[src/rtl/param_fifo.sv]
// Parametrised single-clock FIFO with occupancy count, almost-full/empty thresholds,
// sticky overflow/underflow flags, synchronous flush and standard or FWFT read port.
module param_fifo #(
  parameter int DATA_W    = 11,
  parameter int ADDR_W    = 4,
  parameter int FWFT      = 0,
  parameter int AFULL_TH  = 14,
  parameter int AEMPTY_TH = 2
) (
  input  logic              i_clk,
  input  logic              i_reset,
  input  logic              i_flush,
  input  logic              i_clear_err,
  input  logic [DATA_W-1:0] i_data,
  input  logic              i_write,
  input  logic              i_read,
  output logic [DATA_W-1:0] o_data,
  output logic              o_valid,
  output logic              o_empty,
  output logic              o_full,
  output logic              o_almost_empty,
  output logic              o_almost_full,
  output logic [ADDR_W:0]   o_count,
  output logic              o_overflow,
  output logic              o_underflow
);
  localparam int DEPTH = 2**ADDR_W;
  localparam logic [ADDR_W:0] DEPTH_C  = (ADDR_W+1)'(DEPTH);
  localparam logic [ADDR_W:0] AFULL_C  = (ADDR_W+1)'(AFULL_TH);
  localparam logic [ADDR_W:0] AEMPTY_C = (ADDR_W+1)'(AEMPTY_TH);

  logic [DATA_W-1:0] mem [DEPTH];
  logic [ADDR_W-1:0] wr_ptr, rd_ptr;
  logic [ADDR_W:0]   count;
  logic              wr_acc, rd_acc, ovf_evt, unf_evt;

  assign o_count        = count;
  assign o_empty        = (count == '0);
  assign o_full         = (count == DEPTH_C);
  assign o_almost_empty = (count <= AEMPTY_C);
  assign o_almost_full  = (count >= AFULL_C);

  // Flush overrides any read/write in the same cycle, so nothing is accepted or flagged.
  assign rd_acc  = i_read & ~o_empty & ~i_flush;
  assign wr_acc  = i_write & (~o_full | rd_acc) & ~i_flush;
  assign ovf_evt = i_write & o_full & ~(i_read & ~o_empty) & ~i_flush;
  assign unf_evt = i_read & o_empty & ~i_flush;

  always_ff @(posedge i_clk or posedge i_reset) begin
    if (i_reset) begin
      wr_ptr <= '0;
      rd_ptr <= '0;
      count  <= '0;
    end else if (i_flush) begin
      wr_ptr <= '0;
      rd_ptr <= '0;
      count  <= '0;
    end else begin
      if (wr_acc) wr_ptr <= wr_ptr + 1'b1;
      if (rd_acc) rd_ptr <= rd_ptr + 1'b1;
      case ({wr_acc, rd_acc})
        2'b10:   count <= count + 1'b1;
        2'b01:   count <= count - 1'b1;
        default: count <= count;
      endcase
    end
  end

  // Set wins over a simultaneous clear.
  always_ff @(posedge i_clk or posedge i_reset) begin
    if (i_reset) begin
      o_overflow  <= 1'b0;
      o_underflow <= 1'b0;
    end else begin
      o_overflow  <= (o_overflow  & ~i_clear_err) | ovf_evt;
      o_underflow <= (o_underflow & ~i_clear_err) | unf_evt;
    end
  end

  always_ff @(posedge i_clk) begin
    if (wr_acc) mem[wr_ptr] <= i_data;
  end

  generate
    if (FWFT != 0) begin : g_fwft
      // Head word shown directly; zero while empty so reset/empty output is defined.
      assign o_data  = o_empty ? '0 : mem[rd_ptr];
      assign o_valid = ~o_empty;
    end else begin : g_std
      logic [DATA_W-1:0] rd_data;
      logic              rd_vld;
      always_ff @(posedge i_clk or posedge i_reset) begin
        if (i_reset) begin
          rd_data <= '0;
          rd_vld  <= 1'b0;
        end else begin
          rd_vld <= rd_acc;
          if (rd_acc) rd_data <= mem[rd_ptr];
        end
      end
      assign o_data  = rd_data;
      assign o_valid = rd_vld;
    end
  endgenerate
endmodule
[config.mk]
export PLATFORM = ihp-sg13g2
export DESIGN_NAME = param_fifo
export DESIGN_NICKNAME = d
export VERILOG_FILES = /design/src/rtl/param_fifo.sv
export SDC_FILE = /design/constraint.sdc
export NUM_CORES = 1
export LEC_CHECK = 0
export BUFFER_PORTS_ARGS = -buffer_cell sg13g2_buf_2
export CAP_MARGIN = 20
export CORE_ASPECT_RATIO = 2
export CORE_UTILIZATION = 55
export CTS_CLUSTER_SIZE = 6
export DETAILED_ROUTE_END_ITERATION = 7
export GPL_TIMING_DRIVEN = 0
export MAX_ROUTING_LAYER = Metal4
export PLACE_DENSITY = 0.78
export SYNTH_ARGS = -nofsm -noshare
export SYNTH_HDL_FRONTEND = slang
export SYNTH_SLANG_ARGS = --single-unit
[constraint.sdc]
create_clock -name i_clk -period 1.8 [get_ports i_clk]
set_clock_uncertainty 0.2 [all_clocks]
set_input_delay 0.54 -clock i_clk [delete_from_list [all_inputs] [get_ports i_clk]]
set_output_delay 0.54 -clock i_clk [all_outputs]
set_load 0.01 [all_outputs]
==> results by group, run 1 <==
STA
  • Hold_ws: 84.7 ps
  • Final hold viol count: 0
  • Final slew viol count: 0
  • Worst-margin pin slew: 450 ps
  • # setup viols final: 0
  • Fin crit period: 1780 ps
  • Maximum clock rate: 0.562 GHz
  • Slew headroom: 0.821
  • Unrepaired setup endpoints after global routing: yes
  • Ratio of final minimum period to clock period: 0.988
  • Final WS setup: 22.1 ps
  • Max-fanout violation count: 0

Power
  • Combinational power share: 0.131
  • Total Power: 0.0140 W
  • Sw Share: 0.179
  • Int Pwr: 0.0115 W
  • Part of the power in the clock network: 0.366
  • Sequential share of power: 0.503
  • Cell Pwr Density: 634 nW/µm²
  • Pleak: 767 nW
  • Peak supply drop: 13200 µV
  • Psw: 0.00250 W

Layout
  • Final net count: 959
  • Share of cells above drive strength 1: 0.183
  • Design Area, Final: 22100 µm²
  • Inserted Diodes: 0
  • Area grow syn2layout: 27.4%
  • Filler cell count: 1215
  • Sequential cell area: 9950 µm²
  • Multi-input gate area: 6540 µm²
  • Fin util: 0.709

Die
  • Ports: 40
  • Tapcells: 0
  • Die Height: 286 µm
  • Die Area: 45900 µm²
  • Initial Util: 0.556
  • Die W: 160 µm
  • Rows: 66
  • Core area: 31100 µm²

Setup path
  • WP data arrival: 1750 ps
  • Flop2flop setup slack: 30 ps
  • FF-to-FF End: mem[11][9]
  • Critical path class: input port to flop
  • Crit start category: input port
  • CP endpoint kind: flop
  • Worst Path Required: 1770 ps
  • Max Fanout on Critical Path: 8
  • R2r worst-path depth: 10
  • RR Startpoint: o_count[1]

GRT
  • Initial antenna violation count: 0
  • Global route overflow: 0
  • Largest net degree at the start of global routing: 9
  • Vias in the first global route: 6309
  • First-pass GRT wire length: 54300 µm
  • Global-route usage over all layers: 0.154

Detailed routing
  • Final wirelength: 38100 µm
  • Wire per inst: 40.3 µm
  • Total vias in the final route: 6372
  • First-iteration detailed-routing DRC count: 413
  • Drt via density: 6.73
  • Post-DRT Antenna Nets: 0
  • Initial DRT Pass Iterations: 5
  • DRC viols: 0

Placed design
  • Hpwl dp: 27200 µm
  • I/O Buffers: 26
  • Placed cell area: 19200 µm²
  • Placer Congestion: 0.557
  • Post-place setup slack: -731 ps

Clocking
  • Clk slew on worst S/H paths: 20 ps
  • CTS Root Cell: buf_8
  • Hold Buf Count CTS: 0
  • CTS tree: built
  • H-Tree Depth: 3
  • Sink Count: 203
  • Clock buffer depth: 3
  • CTS buffer count: 43
  • Later-pin clock latency in the skew report: 300 ps

Logic synthesis
  • Mapped Cells: 620
  • Post-synth top area cell: dfrbpq_1
  • Yosys reg bits: 203
  • Count of different cell masters after synthesis: 31
  • Seq/Total Area, Yosys: 0.574
  • Synth Warn #: 1
  • Yosys top cell area share: 0.574
  • Largest cells by area after synthesis: dfrbpq_1 (57%), mux2_1 (20%), mux4_1 (12%), buf_8 (1.5%), buf_1 (1.3%)
  • Mapped Avg Cell Area: 27.9 µm²
  • Netlist Area Pre-Place: 17300 µm²

Min path
  • Hold Crit Endpoint: o_overflow
  • Source of the worst hold timing path: o_overflow
  • Hold Path Stages: 2
  • Hold Crit Class: flop to flop

Run
  • Max-Cap Viols: 0

Outcome
  • Status: complete, no violations
## synthesized netlist by cell type (all sizes together)
master	n
nand2	16
nand2b	8
mux2	192
inv	8
buf	68
and4	1
mux4	55
nand3b	1
nand3	5
and3	2
nor3	5
a21oi	4
nor2	19
or4	1
xor2	5
dfrbpq	203
nand4	2
o21ai	7
xnor2	5
or2	1
tiehi	1
nor2b	7
and2	1
nor4	3
## state kept, by name (all words and copies together), names as in the netlist
name and cells:
o_data 11, rd_ptr 4, o_valid 1, wr_ptr 4, o_count 5, mem 176, o_underflow 1, o_overflow 1
## worst max-delay path, cell delays in order
cell and delay (ps):
buf_4 80, buf_8 80, nand3b_1 100, buf_2 110
nand4_1 160, buf_8 140, nor2b_1 110, buf_4 150
buf_2 120, mux2_1 170
## power groups by stage
| stage | clock network (W) | registers (W) | logic [W] |
|---|---|---|---|
| after detailed placement | 0 | 0.00706 | 0.00165 |
| after global placement | 0 | 0.00703 | 0.00157 |
| after global routing | 0.00529 | 0.00707 | 0.00194 |
| final | 0.00512 | 0.00704 | 0.00183 |
| after floorplan | 0 | 0.00703 | 0.00117 |
| after CTS | 0.00510 | 0.00703 | 0.00172 |
## layer usage
metal   track usage  wire length [µm]  vias up  part of all wire
Metal5            -                 0        -                 0
Metal4       0.0130              3000        0             0.079
Metal3        0.133             13100      298              0.34
Metal2        0.323             22000     3118              0.58
Metal1            -                 -     2956                 -
## logic make-up after synthesis
family,share of synthesized area
buffers and inverters,0.0507
muxes,0.322
AOI/OAI and AO/OA,0.00576
other,0.000419
DFF,0.574
and+or+nand+nor,0.0381
xor gates and xnor gates,0.00838
## cells in the final DEF (no fill, tap or decap), types with 8 or more instances in the layout
cell	n
buf_16	46
tiehi	176
buf_4	17
inv_1	8
mux2_1	190
buf_1	70
buf_8	43
buf_2	43
dfrbpq_1	199
nor2_1	18
nand2_1	9
mux4_1	55
## metrics by stage
step | setup TNS, ps | cells
after floorplan | 0 | 795
after global placement | -16690 | 821
after detailed placement | -91640 | 869
after CTS | 0 | 935
after global routing | -431 | 947
final | 0 | 947
## cell type report
class                           count  share of cell area
Clock inverter                      1            0.000247
Tie cell                          176              0.0579
Clock buffer                       49              0.0919
Multi-Input combinational cell    340               0.296
Buffer                             65              0.0391
Inverter                            8             0.00206
Sequential cell                   203               0.451
Timing Repair Buffer              105              0.0614
## repair_timing
item                       CTS  global route
setup endpoints to repair  149           119
setup buffers               16            17
pin swaps                    6             8
gates resized for setup     82            27
## worst max-delay path by stage
| stage | from | to | slack (ps) |
|---|---|---|---|
| final | i_read | mem[3][1] | 20 |
| after global routing | o_count[1] | o_empty | -50 |
| after CTS | rd_ptr[2] | o_data[9] | 7 |
| after detailed placement | i_write | mem[12][5] | -730 |
| after global placement | i_read | mem[11][1] | -200 |
| after floorplan | i_read | mem[11][0] | 20 |
No activity file was read; power rests on OpenSTA's default activity.
==> run 2, diff against run 1 <==
Settings changed: BUFFER_PORTS_ARGS -buffer_cell sg13g2_buf_2 to not set, CORE_UTILIZATION 55 to 56, CTS_CLUSTER_SIZE 6 to 5, DONT_BUFFER_PORTS set to 1, HOLD_SLACK_MARGIN set to 0.08.
==> run 2 against run 1 <==
  * Combinational power is 15% lower
  * Sequential power grew 0.7%
  * Via count fell by 2.4%
  * Register-to-register slack improved by 50 ps
  * Hold slack improved by 29 ps
  * Total power increased by 3.9%
  * Non-clock buffer count down 29
  * Fmax down 0.93%
  * Utilization up 1.8 points
  * Global-route usage grew 0.25 points
  * Sequential cell count stayed put
  * Critical endpoint is now mem[12][9]
  * Largest power group unchanged
  * Highest routed layer unchanged
==> results by group, run 2 (synthesis gave the netlist of run 1 again) <==
Setup path
  • CP delay by family, top: buffers and inverters
  • Slowest stage delay, CP: 160 ps (about the same)
  • Crit start category: input port
  • CP max stage cell: nand3_1
  • Worst Path Required: 1780 ps (about the same)
  • WP data arrival: 1780 ps (+30 ps)
  • CP endpoint kind: flop
  • Max Fanout on Critical Path: 8 (unchanged)
  • Critical path class: input port to flop
  • CP dominant cell by count: buf_2
  • CP cell instances: buf_2, buf_2, nand2b_1, buf_1, nor4_2, buf_2, nand3_1, buf_8, buf_8, mux2_1
  • Crit path buf inv count: 6 (unchanged)

Layout
  • Largest reg by FF count: mem
  • Largest register FFs: 176 (unchanged)
  • Most common cell after layout, fill and taps aside: dfrbpq_1
  • Most frequent cells in the layout: dfrbpq_1 (200), mux2_1 (190), tiehi (176), buf_1 (65), mux4_1 (55)
  • Design Area, Final: 22100 µm² (+0.15%)
  • Share of cells above drive strength 1: 0.168 (-0.0142)
  • Inserted Diodes: 0 (unchanged)
  • Final net count: 937 (-2.3%)
  • Area grow syn2layout: 27.6%

Placed design
  • Placer Congestion: 0.582 (+4.5%)
  • Placed cell area: 18900 µm² (-1.2%)
  • Hpwl dp: 27700 µm (+1.9%)
  • I/O Buffers: 0 (-100%)

GRT
  • Global route overflow: 0 (unchanged)
  • First-pass GRT wire length: 54400 µm (+0.17%)
  • Largest net degree at the start of global routing: 9 (unchanged)
  • Initial antenna violation count: 0 (unchanged)
  • Vias in the first global route: 6194 (-1.8%)
  • Global-route usage over all layers: 0.157 (+0.00249)

Clocking
  • CTS Root Cell: buf_8
  • Clock buffer depth: 3 (unchanged)
  • H-Tree Depth: 3 (unchanged)
  • CTS buffer count: 50 (+16%)
  • Later-pin clock latency in the skew report: 310 ps (about the same)
  • CTS tree: built
  • Clk slew on worst S/H paths: 20 ps (about the same)
  • Sink Count: 203 (unchanged)

Die
  • Initial Util: 0.569 (+0.0129)
  • Rows: 65 (-1.5%)
  • Tapcells: 0 (unchanged)
  • Die Height: 284 µm (-0.79%)
  • Ports: 40 (unchanged)
  • Die W: 159 µm (-0.70%)
  • Die Area: 45200 µm² (-1.5%)
  • Core area: 30400 µm² (-2.3%)

STA
  • # setup viols final: 0 (unchanged)
  • Unrepaired setup endpoints after global routing: yes
  • Maximum clock rate: 0.557 GHz (-0.93%)
  • Ratio of final minimum period to clock period: 0.997 (+0.00923)
  • Final slew viol count: 0 (unchanged)
  • Max-fanout violation count: 0 (unchanged)
  • Final hold viol count: 0 (unchanged)
  • Slew headroom: 0.831 (+0.0107)
  • Fin crit period: 1790 ps (+16.6 ps)
  • Worst-margin pin slew: 423 ps (-26.9 ps)
  • Hold_ws: 114 ps (+28.9 ps)

Power
  • Pleak: 735 nW (-4.2%)
  • Part of the power in the clock network: 0.405 (+0.039)
  • Sw Share: 0.177 (-0.00169)
  • Total Power: 0.0145 W (+3.9%)
  • Sequential share of power: 0.488 (-0.015)
  • Cell Pwr Density: 657 nW/µm² (+3.7%)
  • Peak supply drop: 15400 µV (+17%)
  • Int Pwr: 0.0119 W (+4.1%)
  • Psw: 0.00258 W (+2.9%)
  • Combinational power share: 0.107 (-0.024)

Detailed routing
  • Initial DRT Pass Iterations: 5 (unchanged)
  • First-iteration detailed-routing DRC count: 436 (+5.6%)
  • Final wirelength: 38800 µm (+1.8%)
  • DRC viols: 0 (unchanged)
  • Wire per inst: 41.9 µm (+4.1%)
  • Total vias in the final route: 6220 (-2.4%)
  • Post-DRT Antenna Nets: 0 (unchanged)
  • Drt via density: 6.72 (-0.17%)

Outcome
  • Status: complete, no violations

Min path
  • Hold Crit Class: flop to flop

Run
  • Max-Cap Viols: 0 (unchanged)
run 2: changes by cell type in the layout (fill, tap and decap cells not counted), sizes merged:
cell  previous run  this run
buf            219       198
run 2: worst paths after layout:
| path | start | slack, ps | end | cells after the start |
|---|---|---|---|---|
| max | i_write | 5 | mem[12][9] | 10 |
| min | mem[1][1] | 110 | mem[1][1] | 1 |
| max reg2reg | o_count[0] | 80 | o_data[3] | 9 |
| min reg2reg | mem[1][1] | 110 | mem[1][1] | 1 |
| max in group asynchronous | i_reset | 730 | o_data[10] | 3 |
| min in group asynchronous | i_reset | 510 | rd_ptr[1] | 3 |
run 2: area by class of cell:
type | count | area [µm²]
multi-input cells | 340 | 6540
inverters | 8 | 43.5
tie cells | 176 | 1280
clock buffers | 57 | 2390
plain buffers | 68 | 900
flip-flops and latches | 203 | 9950
repair buffers | 73 | 992
clock inverters | 1 | 7.26
fillers | 1102 | 8330
run 2: layer usage:
layer / global-route usage / wire, µm / vias to the layer above / share of wire
Metal4: 0.0136 / 2730 / 0 / 0.070
Metal1: - / - / 2922 / -
Metal2: 0.329 / 22600 / 3064 / 0.58
Metal3: 0.134 / 13500 / 234 / 0.35
Metal5: - / 0 / - / 0
run 2: what timing repair did:
item / in CTS / in global routing
hold endpoints to repair: 0 / 0
setup endpoints to repair: 144 / 114
setup buffers: 8 / 16
gates resized for setup: 79 / 22
hold buffers: 0 / 0
pin swaps: 8 / 7
run 2: power groups by stage:
stage                     clock network (W)  registers (W)  logic [W]
final                               0.00588        0.00709    0.00156
after global routing                0.00604        0.00713    0.00165
after CTS                           0.00587        0.00709    0.00150
after detailed placement                  0        0.00713    0.00146
after global placement                    0        0.00710    0.00138
after floorplan                           0        0.00703    0.00117
run 2: stage by stage:
step / worst slack, ps / util / cells / setup TNS [ps]
after floorplan: 21.3 / - / 795 / 0
after global placement: -205 / 0.611 / 795 / -11420
after detailed placement: -718 / 0.623 / 844 / -85640
after CTS: 2.94 / 0.716 / 910 / 0
after global routing: -35.8 / 0.726 / 926 / -161
final: 5.49 / 0.726 / 926 / 0
==> run 3, diff against run 2 <==
Settings changed: ABC_AREA set to 1.
==> run 3 against run 2 <==
  * Non-clock buffer count increased by 20
  * Global-route usage grew 2.5 points
  * Synthesized cell count is 72% higher
  * Utilization down 0.52 points
  * Combinational power up 33%
  * Register-to-register slack worse by 40 ps
  * Sequential power shrank 1%
  * Critical path type is now flop to flop
==> results by group, run 3 <==
Outcome
  • Status: complete, no violations

Placed design
  • Inst Count DP: 1319 (+56%)
  • Placed cell area: 19400 µm² (+2.5%)
  • Hpwl dp: 34500 µm (+25%)
  • I/O Buffers: 0 (unchanged)
  • Placer Congestion: 0.594 (+2.0%)

Detailed routing
  • DRC viols: 0 (unchanged)
  • Wire per inst: 32.3 µm (-23%)
  • Total vias in the final route: 8848 (+42%)
  • Post-DRT Antenna Nets: 0 (unchanged)
  • First-iteration detailed-routing DRC count: 726 (+67%)
  • Drt via density: 6.41 (-4.5%)
  • Final wirelength: 44600 µm (+15%)
  • Initial DRT Pass Iterations: 4 (-1)

Clocking
  • CTS Root Cell: buf_8
  • CTS tree: built
  • Clock buffer depth: 3 (unchanged)
  • Hold Buf Count CTS: 0 (unchanged)
  • Later-pin clock latency in the skew report: 310 ps (about the same)
  • H-Tree Depth: 3 (unchanged)
  • Sink Count: 203 (unchanged)
  • Clk slew on worst S/H paths: 20 ps (about the same)
  • CTS buffer count: 50 (unchanged)

GRT
  • Global route overflow: 0 (unchanged)
  • Most Crowded Layer GR: Metal2
  • Initial antenna violation count: 0 (unchanged)
  • Largest net degree at the start of global routing: 9 (unchanged)
  • Metal3 Track Usage GR: 0.145 (+0.0106)
  • First-pass GRT wire length: 64900 µm (+19%)
  • Metal2 usage: 0.366 (+0.0376)
  • Vias in the first global route: 8423 (+36%)
  • Grt Metal4 use: 0.0449 (+0.0314)
  • Global-route usage over all layers: 0.182 (+0.0250)

Power
  • Peak supply drop: 13300 µV (-13%)
  • Combinational power share: 0.139 (+0.032)
  • Pleak: 695 nW (-5.3%)
  • Sequential share of power: 0.467 (-0.021)
  • Int Pwr: 0.0117 W (-2.4%)
  • Total Power: 0.0150 W (+3.0%)
  • Psw: 0.00331 W (+28%)
  • Sw Share: 0.221 (+0.0436)
  • Cell Pwr Density: 677 nW/µm² (+3.0%)
  • Part of the power in the clock network: 0.394 (-0.011)

Logic synthesis
  • Netlist Area Pre-Place: 17600 µm² (+1.5%)
  • Largest cells by area after synthesis: dfrbpq_1 (57%), o21ai_1 (10%), nand2_1 (8.9%), nand3_1 (4.7%), nand2b_1 (3.9%)
  • Yosys top cell area share: 0.566 (-0.00823)
  • Mapped Cells: 1065 (+72%)
  • Post-synth top area cell: dfrbpq_1
  • Synth Warn #: 1 (unchanged)
  • Mapped Avg Cell Area: 16.5 µm² (-41%)
  • Top cells by count, synth: nand2_1 (216), dfrbpq_1 (203), o21ai_1 (202)
  • Main synth FF type: dfrbpq_1
  • Seq/Total Area, Yosys: 0.566 (-0.00823)
  • Count of different cell masters after synthesis: 30 (-3.2%)
  • Yosys reg bits: 203 (unchanged)
  • Most common cell in the netlist: nand2_1

Layout
  • Final net count: 1391 (+48%)
  • Most common cell after layout, fill and taps aside: nand2_1
  • Cell Count, Final, Fillers Out: 1380 (+49%)
  • Filler cell count: 1360 (+23%)
  • Sequential cell area: 9950 µm² (about the same)
  • Share of cells above drive strength 1: 0.143 (-0.0257)
  • Fin util: 0.721 (-0.00517)
  • Most frequent cells in the layout: nand2_1 (215), o21ai_1 (202), dfrbpq_1 (199), tiehi (176), nand3_1 (91)
  • Largest register FFs: 176 (unchanged)
  • Design Area, Final: 22100 µm² (about the same)
  • Largest reg by FF count: mem
  • Inserted Diodes: 0 (unchanged)
  • Area grow syn2layout: 25.8%
  • Multi-input gate area: 6460 µm² (-1.2%)

Die
  • Die W: 160 µm (+0.56%)
  • Die Height: 286 µm (+0.64%)
  • Initial Util: 0.573 (+0.00385)
  • Core area: 30700 µm² (+0.78%)
  • Tapcells: 0 (unchanged)
  • Ports: 40 (unchanged)
  • Rows: 65 (unchanged)
  • Die Area: 45800 µm² (+1.2%)

Run
  • Max-Cap Viols: 0 (unchanged)

Setup path
  • CP delay by family, top: buffers and inverters
  • Slowest stage delay, CP: 320 ps (+160 ps)
  • WP data arrival: 1750 ps (-30 ps)
  • R2r worst-path depth: 7 (-2)
  • Critical path class: flop to flop
  • FF-to-FF End: o_data[5]
  • CP max stage cell: nand3_1
  • Crit. Startpoint: rd_ptr[3]
  • Max Fanout on Critical Path: 8 (unchanged)
  • CP dominant cell by count: buf_1
  • CP endpoint kind: flop
  • RR Startpoint: rd_ptr[3]
  • Flop2flop setup slack: 40 ps (-40 ps)
  • CP cell instances: buf_1, inv_1, buf_1, buf_1, nand3_1, and2_1, a21oi_1
  • Crit start category: flop
  • Worst Path Required: 1780 ps (about the same)
  • Crit path buf inv count: 4 (-2)

Min path
  • Hold Path Stages: 2 (+1)
  • Hold Crit Class: flop to flop
  • Source of the worst hold timing path: mem[9][2]
  • Hold Crit Endpoint: mem[9][2]

STA
  • Max-fanout violation count: 0 (unchanged)
  • Worst-margin pin slew: 347 ps (-75.7 ps)
  • Slew headroom: 0.861 (+0.0302)
  • Final hold viol count: 0 (unchanged)
  • Unrepaired setup endpoints after global routing: yes
  • Fin crit period: 1760 ps (-31.2 ps)
  • Ratio of final minimum period to clock period: 0.980 (-0.0173)
  • # setup viols final: 0 (unchanged)
  • Maximum clock rate: 0.567 GHz (+1.8%)
  • Final slew viol count: 0 (unchanged)
[run 3: cell count changes in the layout (fill, tap and decap cells not counted), moves of 16 or more]
cell,delta
nand2b_1,+68
nand2_1,+206
mux2_1,-190
o21ai_1,+195
buf_8,-24
nand3_1,+86
a21oi_1,+39
nand2_2,+16
inv_1,+23
buf_4,+30
mux4_1,-55
[run 3: power groups by stage]
stage / combinational [W] / clock [W] / sequential [W]
2_1_floorplan: 0.00120 / 0 / 0.00695
3_3_place_gp: 0.00179 / 0 / 0.00702
3_5_place_dp: 0.00192 / 0 / 0.00703
4_1_cts: 0.00199 / 0.00587 / 0.00699
5_1_grt: 0.00228 / 0.00604 / 0.00703
6_report: 0.00207 / 0.00590 / 0.00699
[run 3: per-layer routing]
layer   part of all wire  routed length (µm)  vias to the layer above
Metal5                 0                   0                        -
Metal4              0.16                7160                        0
Metal3              0.32               14300                      522
Metal2              0.52               23100                     4143
Metal1                 -                   -                     4183
[run 3: cells by family after synthesis]
| kind of cell | share of synthesized area |
|---|---|
| AO/OA/AOI/OAI | 0.144 |
| buffers and inverters | 0.0665 |
| AND/OR/NAND/NOR | 0.222 |
| other | 0.000413 |
| flip-flops | 0.566 |
| XOR/XNOR | 0.000826 |
[run 3: layout make-up]
cell class,count,share of cell area
clock inverters,1,0.000328
flip-flops and latches,203,0.450
repair buffers,83,0.0369
inverters,41,0.0116
multi-input cells,741,0.292
tie cells,176,0.0578
clock buffers,57,0.108
plain buffers,78,0.0430
[run 3: worst register-to-register path, stage by stage, from the launching register on]
cell      delay [ps]
dfrbpq_1         160
buf_1            140
inv_1            190
buf_1            160
buf_1            240
nand3_1          320
and2_1           150
a21oi_1           70
[run 3: metrics by stage]
| stage | hold WS [ps] | setup slack (ps) | setup TNS [ps] |
|---|---|---|---|
| after floorplan | 65.4 | 146 | 0 |
| after global placement | 75.3 | -156 | -6040 |
| after detailed placement | 78.5 | -555 | -65600 |
| after CTS | 85.7 | 1.27 | 0 |
| after global routing | 87.4 | -8.58 | -16.0 |
| final | 85.5 | 36.6 | 0 |
[run 3: worst max-delay path by stage]
stage                     end  slack, ps  cells after the start
CTS                 o_data[9]          1                      8
global placement    mem[8][2]       -160                      7
global route        mem[2][8]         -9                     13
finish              o_data[5]         40                      7
detailed placement  o_data[6]       -550                     10
floorplan           mem[2][7]        150                      9
[run 3: repair_timing]
item,in CTS,in global routing
setup buffers,3,1
cloned,0,0
endpoints found under the setup margin,125,123
gates resized for setup,41,33
endpoints found under the hold margin,0,0
pin swaps,6,15
